[config.mk]
export PLATFORM = ihp-sg13g2
export DESIGN_NAME = text_fill_engine
export DESIGN_NICKNAME = d
export VERILOG_FILES = /design/src/rtl/gpu_pkg.sv /design/src/rtl/fill_addr_gen.sv /design/src/rtl/text_fill_engine.sv
export SDC_FILE = /design/constraint.sdc
export NUM_CORES = 1
export LEC_CHECK = 0
export ABC_AREA = 0
export BUFFER_PORTS_ARGS = -buffer_cell sg13g2_buf_1
export CAP_MARGIN = 0
export CORE_MARGIN = 20
export CORE_UTILIZATION = 50
export CTS_BUF_LIST = sg13g2_buf_4 sg13g2_buf_8
export CTS_CLUSTER_DIAMETER = 120
export DETAILED_ROUTE_END_ITERATION = 8
export HOLD_SLACK_MARGIN = 0.06
export PLACE_DENSITY_LB_ADDON = 0.12
export SLEW_MARGIN = 10
export SYNTH_ARGS = -nofsm -noshare
export SYNTH_HDL_FRONTEND = slang
export SYNTH_SLANG_ARGS = --single-unit
[constraint.sdc]
create_clock -name clk -period 1.7 [get_ports clk]
set_input_delay 0.255 -clock clk [delete_from_list [all_inputs] [get_ports clk]]
set_output_delay 0.255 -clock clk [all_outputs]
set_load 0.02 [all_outputs]
[src/rtl/gpu_pkg.sv]
// Shared geometry, fill character, FSM states and pending-request encoding
// for the character-buffer fill engine.
package gpu_pkg;
  localparam int ROWS    = 30;
  localparam int COLS_80 = 80;
  localparam int COLS_40 = 40;
  localparam int ADDR_W  = 12;
  localparam logic [7:0] FILL_CHAR = 8'h20;

  typedef enum logic [1:0] {IDLE, FILL_SCREEN, FILL_LINE, FINISH} fill_state_e;
  typedef enum logic {REQ_LINE = 1'b0, REQ_CLEAR = 1'b1} req_e;

  typedef struct packed {
    logic       vld;
    req_e       kind;
    logic [4:0] sel;
    logic       mode80;
  } slot_t;

  // Line stride is 80 = 64+16 or 40 = 32+8, so the base needs no multiplier.
  function automatic logic [ADDR_W-1:0] line_base(input logic [4:0] sel, input logic mode80);
    logic [ADDR_W-1:0] s;
    s = {{(ADDR_W-5){1'b0}}, sel};
    return mode80 ? (s << 6) + (s << 4) : (s << 5) + (s << 3);
  endfunction
endpackage

[src/rtl/fill_addr_gen.sv]
// Fill address counter: latches base and end on load, steps once per advance,
// flags the last address combinationally from registered state.
module fill_addr_gen
  import gpu_pkg::*;
(
  input  logic              clk,
  input  logic              rst,
  input  logic              load_i,
  input  logic              line_i,
  input  logic              mode80_i,
  input  logic [4:0]        sel_i,
  input  logic              adv_i,
  output logic [ADDR_W-1:0] addr_o,
  output logic              last_o
);
  logic [ADDR_W-1:0] cnt_q, cnt_d, end_q, end_d;
  logic [ADDR_W-1:0] base, len;

  always_comb begin
    base  = line_i ? line_base(sel_i, mode80_i) : '0;
    if (line_i) len = mode80_i ? ADDR_W'(COLS_80) : ADDR_W'(COLS_40);
    else        len = mode80_i ? ADDR_W'(ROWS * COLS_80) : ADDR_W'(ROWS * COLS_40);
    cnt_d = cnt_q;
    end_d = end_q;
    if (load_i) begin
      cnt_d = base;
      end_d = base + len - ADDR_W'(1);
    end else if (adv_i) begin
      cnt_d = cnt_q + ADDR_W'(1);
    end
  end

  always_ff @(posedge clk or posedge rst) begin
    if (rst) begin
      cnt_q <= '0;
      end_q <= '0;
    end else begin
      cnt_q <= cnt_d;
      end_q <= end_d;
    end
  end

  assign addr_o = cnt_q;
  assign last_o = (cnt_q == end_q);
endmodule

[src/rtl/text_fill_engine.sv]
// Character-buffer write arbiter: CPU writes pass with priority, clear/line fills use idle cycles.
// One-cycle registered write path; one pending request is held while busy, extras set overflow.
module text_fill_engine
  import gpu_pkg::*;
(
  input  logic              clk,
  input  logic              rst,
  input  logic [ADDR_W-1:0] cpu_wr_addr,
  input  logic [7:0]        cpu_wr_data,
  input  logic              cpu_we,
  input  logic              mode_80col,
  input  logic              clear_req,
  input  logic              line_req,
  input  logic [4:0]        line_sel,
  output logic [ADDR_W-1:0] buf_addr,
  output logic [7:0]        buf_data,
  output logic              buf_we,
  output logic              busy,
  output logic              done,
  output logic              overflow
);
  fill_state_e       state_q, state_d;
  slot_t             slot_q, slot_d;
  logic              ovf_q, ovf_d;
  logic              done_q;
  logic [ADDR_W-1:0] buf_addr_q;
  logic [7:0]        buf_data_q;
  logic              buf_we_q;

  logic              load, load_line, load_mode, take_new, fill_we;
  logic              line_ok, line_bad, fill_last;
  req_e              load_kind;
  logic [4:0]        load_sel;
  logic [ADDR_W-1:0] fill_addr;

  always_comb begin
    state_d   = state_q;
    slot_d    = slot_q;
    ovf_d     = ovf_q;
    load      = 1'b0;
    load_kind = REQ_CLEAR;
    load_sel  = line_sel;
    load_mode = mode_80col;
    take_new  = 1'b0;
    fill_we   = 1'b0;
    line_bad  = line_req && !clear_req && (line_sel >= 5'(ROWS));
    line_ok   = line_req && !clear_req && (line_sel < 5'(ROWS));
    if (line_bad) ovf_d = 1'b1;

    case (state_q)
      IDLE, FINISH: begin
        if (state_q == FINISH) state_d = IDLE;
        if (slot_q.vld) begin
          load       = 1'b1;
          load_kind  = slot_q.kind;
          load_sel   = slot_q.sel;
          load_mode  = slot_q.mode80;
          slot_d.vld = 1'b0;
        end else if (state_q == IDLE && (clear_req || line_ok)) begin
          load      = 1'b1;
          load_kind = clear_req ? REQ_CLEAR : REQ_LINE;
          take_new  = 1'b1;
        end
        if (load) state_d = (load_kind == REQ_CLEAR) ? FILL_SCREEN : FILL_LINE;
      end
      FILL_SCREEN, FILL_LINE: begin
        if (!cpu_we) begin
          fill_we = 1'b1;
          if (fill_last) state_d = FINISH;
        end
      end
      default: state_d = IDLE;
    endcase

    // Requests not started directly go to the slot; a clear supersedes a pending line.
    if (!take_new) begin
      if (clear_req) begin
        if (!slot_d.vld || slot_d.kind == REQ_LINE)
          slot_d = '{vld: 1'b1, kind: REQ_CLEAR, sel: line_sel, mode80: mode_80col};
      end else if (line_ok) begin
        if (!slot_d.vld) slot_d = '{vld: 1'b1, kind: REQ_LINE, sel: line_sel, mode80: mode_80col};
        else             ovf_d  = 1'b1;
      end
    end
  end

  assign load_line = (load_kind == REQ_LINE);

  fill_addr_gen u_addr_gen (
    .clk      (clk),
    .rst      (rst),
    .load_i   (load),
    .line_i   (load_line),
    .mode80_i (load_mode),
    .sel_i    (load_sel),
    .adv_i    (fill_we),
    .addr_o   (fill_addr),
    .last_o   (fill_last)
  );

  always_ff @(posedge clk or posedge rst) begin
    if (rst) begin
      state_q    <= IDLE;
      slot_q     <= '0;
      ovf_q      <= 1'b0;
      done_q     <= 1'b0;
      buf_addr_q <= '0;
      buf_data_q <= '0;
      buf_we_q   <= 1'b0;
    end else begin
      state_q <= state_d;
      slot_q  <= slot_d;
      ovf_q   <= ovf_d;
      done_q  <= (state_d == FINISH);
      if (cpu_we) begin
        buf_addr_q <= cpu_wr_addr;
        buf_data_q <= cpu_wr_data;
        buf_we_q   <= 1'b1;
      end else if (fill_we) begin
        buf_addr_q <= fill_addr;
        buf_data_q <= FILL_CHAR;
        buf_we_q   <= 1'b1;
      end else begin
        buf_we_q   <= 1'b0;
      end
    end
  end

  assign buf_addr = buf_addr_q;
  assign buf_data = buf_data_q;
  assign buf_we   = buf_we_q;
  assign done     = done_q;
  assign overflow = ovf_q;
  assign busy     = (state_q != IDLE) || slot_q.vld;
endmodule

# [Yosys cells after proc, flatten, opt, wreduce, memory -nomap -nowiden]
# Index checks and enable logic that the tools add are counted.
[word_totals] regBits=57 latch_bits=0 mem_bits_rw=0 mem_bits_ro=0 inputBits=31 out_inout_bits=24 elab_cells=92 mem_count=0
[op_classes] n_addsub=5 mul=0 n_div=0 n_lt_le_gt_ge=2 eq_ne=7 shift=0 muxes=47 bitwise=2 reduce_logical=17
[op_table] cell="2-to-1 mux 12 bit" n=8
[op_table] cell="2-to-1 mux 8 bit" n=6
[op_table] cell="2-to-1 mux 1 bit" n=23
[op_table] cell="2-to-1 mux 7 bit" n=2
[op_table] cell="adder 11 x 9 -> 12 bit" n=1
[op_table] cell="adder 12 x 1 -> 12 bit, second input constant" n=1
[op_table] cell="adder 12 bit" n=1
[op_table] cell="== test 12 bit" n=1
[op_table] cell="subtractor 12 x 1 -> 12 bit, second input constant" n=1
[op_table] cell="adder 10 x 8 -> 11 bit" n=1
[op_table] cell="2-to-1 mux 2 bit" n=5
[op_table] cell="2-to-1 mux 5 bit" n=2
[op_table] cell="nonzero test 2 bit" n=4
[op_table] cell="== test 2 bit, second input constant" n=3
[op_table] cell="greater-or-equal comparator 5 bit, second input constant" n=1
[op_table] cell="< comparator 5 bit, second input constant" n=1
[op_table] cell="logical AND 1 bit" n=4
[op_table] cell="case mux 2 bit (2 select lines)" n=1
[op_table] cell="AND reduction 4 bit" n=1
[op_table] cell="OR reduction 2 bit" n=2
[op_table] cell="logical OR 1 bit" n=3
[op_table] cell="== test 2 x 1 -> 1 bit, second input constant" n=1
[op_table] cell="zero test 1 bit" n=2
[op_table] cell="zero test 2 bit" n=1
[op_table] cell="3 further kinds" n=4

# [Longest topological paths before layout]
# Gate-level depths: netlist (run 1).
[logic_depth] ltp_word=12 ltp_mapped=10 depth_no_buf=7

# [Hierarchy]
# From an unflattened synthesis (run 1), not the netlist that was laid out.
[unflattened] cells_unflattened=370 hier_area_um2=6037.9
[modules_own_cells] mod="fill_addr_gen" instances=1 cells_each=199 area_each_um2=3055.1 seq_area_each_um2=1077.8
[modules_own_cells] mod="text_fill_engine" instances=1 cells_each=171 area_each_um2=2982.8 seq_area_each_um2=1616.6

# [Worst setup path after synthesis (run 1)]
# No wires, ideal clock.
[synth_timing] kind="in2reg" start="input port line_sel[0]" end="register u_addr_gen.end_q[10]" setup_ps=127 arrival_time_ps=1264 t_required_ps=1573 setup_slack_ps=309 cell_stages=8 n_path_buf=1 path_cell_list="buf_1 -> a21oi_1 -> o21ai_1 -> xnor2_1 -> mux2_1 -> or4_1 -> xnor2_1 -> o21ai_1"
[synth_via] elab_chain_cells=11 elab_cells_between_ends=21 classes_between="4 x add/sub; 1 x order compare; 13 x mux; 3 x reduce/logical"
[synth_rtl] item="start, declared" line_no="text_fill_engine.sv:14" text="input logic [4:0] line_sel,"
[synth_rtl] item="< comparator 5 bit" line_no="text_fill_engine.sv:47" text="line_ok = line_req && !clear_req && (line_sel < 5'(ROWS));"
[synth_rtl] item="logical AND 1 bit" line_no="text_fill_engine.sv:47"
[synth_rtl] item="logical OR 1 bit" line_no="text_fill_engine.sv:59" text="end else if (state_q == IDLE && (clear_req || line_ok)) begin"
[synth_rtl] item="logical AND 1 bit" line_no="text_fill_engine.sv:59"
[synth_rtl] item="2-to-1 mux 1 bit" line_no="text_fill_engine.sv:59"
[synth_rtl] item="2-to-1 mux 1 bit" line_no="text_fill_engine.sv:53" text="if (slot_q.vld) begin"
[synth_rtl] item="2-to-1 mux 1 bit (2 in a row)" line_no="text_fill_engine.sv:50" text="case (state_q)"
[synth_rtl] item="2-to-1 mux 12 bit (on tied branches)" line_no="fill_addr_gen.sv:20, fill_addr_gen.sv:21"
[synth_rtl] item="adder 12 bit" line_no="fill_addr_gen.sv:27" text="end_d = base + len - ADDR_W'(1);"
[synth_rtl] item="subtractor 12 x 1 -> 12 bit" line_no="fill_addr_gen.sv:27"
[synth_rtl] item="end signal, assigned" line_no="fill_addr_gen.sv:39" text="end_q <= end_d;"
[synth_rtl] item="end, declared" line_no="fill_addr_gen.sv:16" text="logic [ADDR_W-1:0] cnt_q, cnt_d, end_q, end_d;"
# Parallel ways exist; a longest one is shown, timed or not. The select of a mux whose other input is x is not followed.
# A chain may end at the register's enable or synchronous reset.

# [Worst setup path in the final report (run 1)]
[layout_timing] start="register state_q[1]" end="register u_addr_gen.end_q[10]"
[layout_via] elab_chain_cells=9 elab_cells_between_ends=23 classes_between="4 x add/sub; 1 x eq/ne; 15 x mux; 3 x reduce/logical"
[layout_rtl] item="start, declared" line_no="text_fill_engine.sv:22" text="fill_state_e state_q, state_d;"
[layout_rtl] item="start signal, assigned" line_no="text_fill_engine.sv:111" text="state_q <= state_d;"
[layout_rtl] item="parallel branches: the longest is 9 deep, another holds adder 11 x 9 -> 12 bit"
# Parallel ways; which one is timed is not known. The select of a mux whose other input is x is not followed.

==> results.toml, run 1 <==
[detailed_routing]
routed_wl_um = 12660
routed_via_density = 6.088
vias = 3111
initialDrtViolationCount = 186
first_pass_iters = 4
post_drt_wl_per_cell_um = 24.77
remaining_drc_errors = 0
drt.antenna.violating_nets = 0

[synth]
synth_most_common_cell = "nand2_1"
syn_avg_cell_area_um2 = 14.86
synth_area_leaders = "dfrbpq_1 42%, o21ai_1 7.0%, nand2_1 6.5%"
ys_seq_area_share_pct = 42.27
synth_nets = 460
netlist_area_um2 = 6374
ys.flop_type = "dfrbpq_1"
netlist_top_cells_count = "57 x nand2_1, 55 x dfrbpq_1, 49 x o21ai_1"
synth_cells = 429
yosysWarnings = 1
ys_ff_latch = 55
post-synth-top-area-cell = "dfrbpq_1"
synth_cell_types = 33
netlist.area_leader.share_pct = 42.27

[floorplan]
dieWidth_um = 152.9
core_um2 = 12310
chipHeight_um = 152.9
rows = 29
dieArea_um2 = 23380
pin_count = 55
initial_core_util_pct = 51.77
nWellTaps = 0

[final_layout]
utilization_pct = 56.79
final_nets = 543
drive_above_1_share_pct = 5.284
syn2layout_area_growth_pct = 9.707
stdcell_count = 511
diodes = 0

[timing]
worst-slew-pin-transition_ns = 0.3030
relSlewSlack_pct = 87.92
rsz0062_at_grt = "false"
setup_ws_ns = 0.1422
final_max_slew_viol_count = 0
fmax_mhz = 641.9
drv_fanout = 0
fin_skew_ns = 0.009302
setup_viol = 0
final.setup.tns_ns = 0
hold_viol_final = 0
min_period_ns = 1.558
finalCritPeriodShare_pct = 91.63

[clocking]
cts.sinks = 55
insertion_delay_ns = 0.24
hold_buffers = 0
cts_root_buf = "buf_4"
clkTransAtPathRegs_ns = 0.05
cts_buffer_depth = 2
numCtsBuffers = 9
cts_tree = "done"
htree_levels = 3

[min_path]
holdCritStartpoint = "cpu_wr_data[1]"
hold_depth = 3
holdPathEnd = "buf_data[1]"
hp-class = "primary input to flip-flop"

[worst_setup_path]
critPathRequiredTime_ns = 1.80
rr_worst_depth = 9
slowest_stage = "dfrbpq_1"
crit_type = "flip-flop to flip-flop"
crit_buf_inv = 2
startpoint = "state_q[1]"
critPathMaxStageDelay_ns = 0.28
r2r-end = "u_addr_gen.end_q[10]"
path_delay_family = "simple AND/OR/NAND/NOR gates"
crit_path_max_fanout = 8
rr_startpoint = "state_q[1]"
setup.worst_path.start_class = "flip-flop"
arrival_ns = 1.66
rrSetupSlack_ns = 0.14
crit_chain = "xnor2_1 -> buf_2 -> nand2_1 -> buf_1 -> nand3_1 -> nand3_1 -> or4_1 -> xnor2_1 -> o21ai_1"
crit_path_end_kind = "flip-flop"

[pwr]
worst_ir_drop_vdd_mv = 7.272
power.share.combinational_pct = 26.1
power_density_nw_per_um2 = 537.4
p_int_mw = 2.748
clkPwrFrac_pct = 12.8
power.switching_mw = 1.009
leakage_nw = 360.5
p_sw_share_pct = 26.86
pwr-share-seq_pct = 61.1

[placement]
placed_cells = 498
port_buffers = 54
dp_hpwl_um = 9954
dp_slack_ns = 0.08730
gp_congestion = 0.4793

[run_status]
outcome = "complete, no violations"

[global_route]
grt_max_degree = 9
antenna_found_initial = 0
grt_pass1_wl_um = 20160
grt-ovfl-total = 0
track_usage_pct = 7.343
grt_pass1_vias = 3124

[flow_run]
cap_violations = 0
-- worst max-delay path by stage --
stage / endpoint / slack [ns] / cells past startpoint
after floorplan: buf_addr[0] / 0.27 / 1
after global placement: u_addr_gen.end_q[10] / 0.13 / 7
after detailed placement: u_addr_gen.end_q[10] / 0.09 / 7
after CTS: u_addr_gen.end_q[10] / 0.05 / 7
after global routing: u_addr_gen.end_q[10] / 0.004 / 9
final: u_addr_gen.end_q[10] / 0.14 / 9
-- cell type report --
class	instances	area (um2)
Fill cell	710	5320
Inverter	18	99.79
Sequential cell	55	2694
Multi-Input combinational cell	319	3241
Clock inverter	1	5.443
Timing Repair Buffer	109	821.9
Clock buffer	9	130.6
-- worst register-to-register path: cells and delay by family (launching register included) --
kind | cells | stage delay, ns
AND/OR/NAND/NOR | 4 | 0.51
AO/OA/AOI/OAI | 1 | 0.10
buffers and inverters | 2 | 0.28
XOR/XNOR | 2 | 0.24
flip-flops | 1 | 0.28
-- cell usage in the layout, fill, tap and decap left out, types with 4 or more instances in the layout --
master    instances
buf_1           100
buf_2             8
nand3_1          16
nand4_1           7
inv_1            18
xnor2_1          13
nand2b_1          7
mux2_1           20
a21o_1           15
or2_1             6
buf_4             9
a22oi_1           8
o21ai_1          49
nor2_1           28
xor2_1           12
nand2_1          56
and2_1           12
dfrbpq_1         55
a221oi_1          4
nor4_1            4
nor3_1            5
a21oi_1          41
-- flip-flops by register name (all words and copies together), names as in the netlist --
register	cells
u_addr_gen.end_q	10
u_addr_gen.addr_o	12
buf_we	1
done	1
buf_addr	12
slot_q	8
overflow	1
state_q	2
buf_data	8
-- power by group through the flow --
stage | Sequential [mW] | Clock [mW] | Combinational (mW)
6_report | 2.30 | 0.482 | 0.980
5_1_grt | 2.32 | 0.535 | 1.08
4_1_cts | 2.30 | 0.494 | 0.975
3_5_place_dp | 2.32 | 0 | 0.969
3_3_place_gp | 2.32 | 0 | 0.944
2_1_floorplan | 2.24 | 0 | 0.801
-- logic make-up after synthesis --
kind of cell / synth area share, %
buffers and inverters: 6.946
AND/OR/NAND/NOR: 20.64
flip-flops: 42.27
XOR/XNOR: 5.693
multiplexers: 5.693
AO/OA/AOI/OAI: 18.76
-- per-layer routing --
layer	global-route usage, %	vias to the layer above	wire length, um
Metal5	0	-	0
Metal4	0	0	218
Metal3	10.88	56	5353
Metal2	19.55	1383	7085
Metal1	-	1672	-
-- through the flow --
stage / area [um2] / total power [mW] / hold WS [ns]
after global placement: 6829 / 3.259 / 0.2700
after detailed placement: 6829 / 3.288 / 0.2753
after floorplan: 6374 / 3.046 / 0.2701
after global routing: 6993 / 3.942 / 0.1568
final: 6993 / 3.758 / 0.1719
after CTS: 6965 / 3.765 / 0.1647
-- repair_timing --
action,4_1_cts,5_1_grt
setup buffers,0,3
gates resized for setup,0,1
setup endpoints to repair,0,11
Power figures use the tool's default switching activity.
==> run 2: changes to the inputs <==
--- a/config.mk
+++ b/config.mk
@@ -6,15 +6,15 @@
 export NUM_CORES = 1
 export LEC_CHECK = 0
 export ABC_AREA = 0
-export BUFFER_PORTS_ARGS = -buffer_cell sg13g2_buf_1
 export CAP_MARGIN = 0
 export CORE_MARGIN = 20
 export CORE_UTILIZATION = 50
 export CTS_BUF_LIST = sg13g2_buf_4 sg13g2_buf_8
 export CTS_CLUSTER_DIAMETER = 120
 export DETAILED_ROUTE_END_ITERATION = 8
+export DONT_BUFFER_PORTS = 1
 export HOLD_SLACK_MARGIN = 0.06
-export PLACE_DENSITY_LB_ADDON = 0.12
+export PLACE_DENSITY = 0.67
 export SLEW_MARGIN = 10
 export SYNTH_ARGS = -nofsm -noshare
 export SYNTH_HDL_FRONTEND = slang
==> run 2 against run 1 <==
Compared with the run above: non-clock buffer count is 68 lower; worst setup slack gained 0.036 ns; cell count down 13%; core utilization down 4.2 points; critical path depth shrank 1; critical path type unchanged; critical endpoint unchanged.
==> results.toml, run 2 (synthesized netlist as in run 1, its figures left out) <==
[clocking]
cts_buffer_depth = 2
clkTransAtPathRegs_ns = 0.06
numCtsBuffers = 9
cts_root_buf = "buf_4"
cts_tree = "done"
insertion_delay_ns = 0.24
cts-resized-gates = 0
cts.sinks = 55
htree_levels = 3

[pwr]
worst_ir_drop_vdd_mv = 7.016
power_density_nw_per_um2 = 567.4
leakage_nw = 392.3

[floorplan]
initial_core_util_pct = 51.77
rows = 29
dieWidth_um = 152.9
chipHeight_um = 152.9
dieArea_um2 = 23380
core_um2 = 12310
pin_count = 55
nWellTaps = 0

[timing]
fin_skew_ns = 0.01292
drv_fanout = 0
rsz0062_at_grt = "false"
final_max_slew_viol_count = 0
finalCritPeriodShare_pct = 89.53
worst-slew-pin-transition_ns = 0.3240
hold_viol_final = 0
fmax_mhz = 657.0
min_period_ns = 1.522
relSlewSlack_pct = 87.08
setup_viol = 0
final.setup.tns_ns = 0

[final_layout]
drive_above_1_share_pct = 4.740
final_common_cell = "nand2_1"
diodes = 0
syn2layout_area_growth_pct = 1.537
utilization_pct = 52.56
stdcell_count = 443
final_cell_mix = "57 x nand2_1, 55 x dfrbpq_1, 49 x o21ai_1"
final_nets = 475

[placement]
gp_congestion = 0.4822
dp_hpwl_um = 9358
port_buffers = 0
placed_cells = 431

[detailed_routing]
first_pass_iters = 4
routed_wl_um = 12030
drt.antenna.violating_nets = 0
post_drt_wl_per_cell_um = 27.16
remaining_drc_errors = 0
vias = 3001
initialDrtViolationCount = 182
routed_via_density = 6.774

[worst_setup_path]
critPathRequiredTime_ns = 1.81
arrival_ns = 1.63
path_delay_family = "simple AND/OR/NAND/NOR gates"
crit_chain = "xnor2_1 -> nand2_1 -> buf_1 -> nand4_1 -> o21ai_1 -> or4_1 -> xnor2_1 -> o21ai_1"
cp_num_cells = 8
rr_worst_depth = 8
crit_path_max_fanout = 8
critPathMaxStageDelay_ns = 0.27
crit_path_end_kind = "flip-flop"
crit_type = "flip-flop to flip-flop"
slowest_stage = "dfrbpq_1"
setup.worst_path.start_class = "flip-flop"
crit_buf_inv = 1

[global_route]
track_usage_pct = 7.034
grt_pass1_vias = 2985
grt_max_degree = 42
antenna_found_initial = 0
grt-ovfl-total = 0
grt_pass1_wl_um = 19040

[min_path]
hold_depth = 1
hp-class = "primary input to flip-flop"

[run_status]
outcome = "complete, no violations"

[flow_run]
cap_violations = 0
-- run 2: changes by cell type in the layout (fill, tap and decap cells not counted) --
cell and delta:
buf_2 -4, nand2_2 -1, buf_8 -1, buf_1 -63
nand2_1 +1
-- run 2: through the flow --
stage               hold slack, ns  power, mW  setup WS [ns]  instance area, um2
CTS                        0.09641      3.695         0.1347                6456
global route               0.08604      3.861        0.02873                6472
finish                      0.1047      3.672         0.1780                6472
global placement            0.2892      3.195         0.1953                6320
detailed placement          0.2925      3.216         0.1586                6320
floorplan                   0.2701      3.046         0.2735                6374
-- run 2: per-layer routing --
layer | up-vias | wire (um) | GRT usage, %
Metal5 | - | 0 | 0
Metal4 | 0 | 388 | 0.1365
Metal3 | 56 | 5319 | 10.91
Metal2 | 1404 | 6322 | 17.95
Metal1 | 1541 | - | -
-- run 2: worst paths after layout --
path                                          start              endpoint  slack, ns
max in group asynchronous                       rst           buf_addr[5]       0.94
worst max-delay path                     state_q[0]  u_addr_gen.end_q[10]       0.18
worst min register to register  u_addr_gen.end_q[9]   u_addr_gen.end_q[9]       0.30
min in group asynchronous                       rst            state_q[1]       0.29
worst max register to register           state_q[0]  u_addr_gen.end_q[10]       0.18
worst min-delay path                         cpu_we           buf_data[7]       0.10
-- run 2: layout make-up --
class                      count  area [um2]
clock inverter                 1       5.443
fill                         705        5841
multi-input combinational    319        3237
inverter                      18       99.79
timing repair buffer          41       304.8
sequential                    55        2694
clock buffer                   9       130.6
-- run 2: what timing repair did --
action,CTS,global route
setup endpoints to repair,0,2
setup buffers,0,2
hold buffers,0,0
-- run 2: power breakdown --
group	total, mW	switching [mW]	internal (mW)
combinational	0.844	0.445	0.399
sequential	2.35	0.240	2.11
clock	0.480	0.282	0.197
total	3.67	0.967	2.71
==> run 3: changes to the inputs <==
--- a/config.mk
+++ b/config.mk
@@ -5,7 +5,7 @@
 export SDC_FILE = /design/constraint.sdc
 export NUM_CORES = 1
 export LEC_CHECK = 0
-export ABC_AREA = 0
+export ABC_AREA = 1
 export CAP_MARGIN = 0
 export CORE_MARGIN = 20
 export CORE_UTILIZATION = 50
@@ -15,6 +15,7 @@
 export DONT_BUFFER_PORTS = 1
 export HOLD_SLACK_MARGIN = 0.06
 export PLACE_DENSITY = 0.67
+export REMOVE_ABC_BUFFERS = 1
 export SLEW_MARGIN = 10
 export SYNTH_ARGS = -nofsm -noshare
 export SYNTH_HDL_FRONTEND = slang
==> run 3 against run 2 <==
Compared with the run above: the run now ends with setup timing unresolved; global-route usage shrank 0.21 points; clock-buffer cell count unchanged; combinational power decreased by 42%; via count down 4.0%; routed wire length shrank 12%; sequential share of layout area up 0.079 points; critical path type unchanged.
==> results.toml, run 3 <==
[clocking]
numCtsBuffers = 9
clkTransAtPathRegs_ns = 0.05
cts_root_buf = "buf_4"
cts_buffer_depth = 2
htree_levels = 3
cts_tree = "done"
insertion_delay_ns = 0.23
cts.sinks = 55

[pwr]
worst_ir_drop_vdd_mv = 9.759
power_density_nw_per_um2 = 483.9
power.total_mw = 3.130
leakage_nw = 293.8

[floorplan]
dieWidth_um = 145.5
dieArea_um2 = 21160
rows = 27
nWellTaps = 0
chipHeight_um = 145.5
initial_core_util_pct = 51.85
pin_count = 55
core_um2 = 10730

[final_layout]
diodes = 0
utilization_pct = 60.29
drive_above_1_share_pct = 9.438
final_nets = 530
final_cell_mix = "84 x buf_1, 76 x inv_1, 64 x nand2_1"
final_common_cell = "buf_1"
syn2layout_area_growth_pct = 16.28
stdcell_count = 498

[global_route]
track_usage_pct = 6.822
antenna_found_initial = 0
grt_max_degree = 17
grt_pass1_wl_um = 16930
grt_pass1_vias = 2800
grt-ovfl-total = 0

[synth]
synth_area_leaders = "dfrbpq_1 48%, nand2_1 9.9%, inv_1 7.3%"
netlist.area_leader.share_pct = 48.44
ys_ff_latch = 55
netlist_area_um2 = 5563
post-synth-top-area-cell = "dfrbpq_1"
syn_avg_cell_area_um2 = 13.91
synth_cell_types = 26
ys_seq_area_share_pct = 48.44
synth_most_common_cell = "nand2_1"
netlist_top_cells_count = "76 x nand2_1, 75 x inv_1, 55 x dfrbpq_1"
synth_cells = 400
ys.flop_type = "dfrbpq_1"
yosysWarnings = 1

[detailed_routing]
wl_metal3_um = 4606
first_pass_iters = 4
wl_metal2_um = 5605
drt.antenna.violating_nets = 0
vias = 2881
wl_metal4_um = 366
initialDrtViolationCount = 151
routed_via_density = 5.785
remaining_drc_errors = 0
post_drt_wl_per_cell_um = 21.24
routed_wl_um = 10580

[timing]
relSlewSlack_pct = 84.33
finalCritPeriodShare_pct = 109.5
rsz0062_at_grt = "true"
fin_skew_ns = 0.003948
worst-slew-pin-transition_ns = 0.3929
fmax_mhz = 537.0
min_period_ns = 1.862
hold_viol_final = 0
final_max_slew_viol_count = 0
setup_ws_ns = -0.1623
drv_fanout = 0
setup_viol = 5

[min_path]
holdCritStartpoint = "cpu_we"
hp-class = "primary input to flip-flop"
holdPathEnd = "buf_data[5]"
hold_depth = 1

[worst_setup_path]
rrSetupSlack_ns = -0.16
crit_chain = "xnor2_1 -> nand2_2 -> nand2_1 -> nand2_2 -> nand2b_1 -> buf_1 -> nand2_2 -> nand3_1 -> buf_1 -> nand2_1 -> nand3_1 -> nand2_2 -> nand2_1 -> nor2b_1 -> nor2b_1 -> nand2_1 -> nand2_1 -> nand2_1 -> nand2_1"
rr_startpoint = "state_q[1]"
crit_buf_inv = 2
crit_type = "flip-flop to flip-flop"
arrival_ns = 1.97
setup.worst_path.start_class = "flip-flop"
critPathMaxStageDelay_ns = 0.20
crit_path_end_kind = "flip-flop"
r2r-end = "u_addr_gen.end_q[10]"
rr_worst_depth = 19
critPathMostFrequentCell = "nand2_1"
crit_path_max_fanout = 8
critPathRequiredTime_ns = 1.81
path_delay_family = "simple AND/OR/NAND/NOR gates"
slowest_stage = "dfrbpq_2"

[placement]
gp_congestion = 0.5141
placed_cells = 475
dp_hpwl_um = 8542
port_buffers = 0

[run_status]
outcome = "finished with violations"
violations = "setup timing"

[flow_run]
cap_violations = 0
[run 3: cell types whose count changed in the layout (fill, tap and decap cells not counted), moves of 6 or more]
cell,change
a21oi_1,-20
mux2_1,-19
buf_1,+47
a21o_1,-13
inv_1,+58
nand2_2,+16
and2_1,-12
a22oi_1,+9
o21ai_1,-13
xnor2_1,-8
nand2_1,+7
or2_1,-6
[run 3: worst max path at each step]
stage                     from                   end  depth (start not counted)  slack [ns]
floorplan           state_q[0]  u_addr_gen.end_q[10]                         16       -0.20
global placement      line_req  u_addr_gen.end_q[10]                         16       -0.05
detailed placement    line_req  u_addr_gen.end_q[10]                         16       -0.15
CTS                 state_q[1]  u_addr_gen.end_q[10]                         17       -0.09
global route        state_q[1]  u_addr_gen.end_q[10]                         17       -0.34
finish              state_q[1]  u_addr_gen.end_q[10]                         19       -0.16
[run 3: layout make-up]
class                      count  area (um2)
multi-input combinational    262        2464
clock inverter                 1       5.443
sequential                    55        2698
timing repair buffer          96       762.0
fill                         604        4260
clock buffer                   9       130.6
inverter                      75       408.2
[run 3: cells by family after synthesis]
| logic type | Yosys count | synth area share, % |
|---|---|---|
| XOR/XNOR | 16 | 4.175 |
| flip-flops | 55 | 48.44 |
| AO/OA/AOI/OAI | 82 | 14.63 |
| buffers and inverters | 83 | 8.416 |
| AND/OR/NAND/NOR | 163 | 24.01 |
| multiplexers | 1 | 0.3262 |
[run 3: repair_timing]
item,4_1_cts,5_1_grt
gates resized for setup,8,15
endpoints found under the setup margin,5,9
setup buffers,10,5
pin swaps,9,15
hold buffers,0,0
[run 3: metal layers]
| metal | share of wire (%) | vias up | track usage (%) |
|---|---|---|---|
| Metal1 | - | 1539 | - |
| Metal3 | 44 | 58 | 10.33 |
| Metal5 | 0 | - | 0 |
| Metal2 | 53 | 1284 | 17.91 |
| Metal4 | 3.5 | 0 | 0 |
[run 3: power breakdown]
group / switching, mW / internal, mW / total [mW]
combinational: 0.267 / 0.221 / 0.487
clock: 0.255 / 0.197 / 0.452
sequential: 0.141 / 2.05 / 2.19
[run 3: through the flow]
stage	setup slack (ns)	setup TNS [ns]	cell area (um2)	hold slack (ns)
6_report	-0.1623	-0.5597	6468	0.1140
5_1_grt	-0.3402	-1.823	6468	0.09300
4_1_cts	-0.09422	-0.2665	6396	0.1062
3_5_place_dp	-0.1466	-0.4452	6162	0.2827
3_3_place_gp	-0.04997	-0.08057	6162	0.2811
2_1_floorplan	-0.1972	-0.6431	5503	0.2656
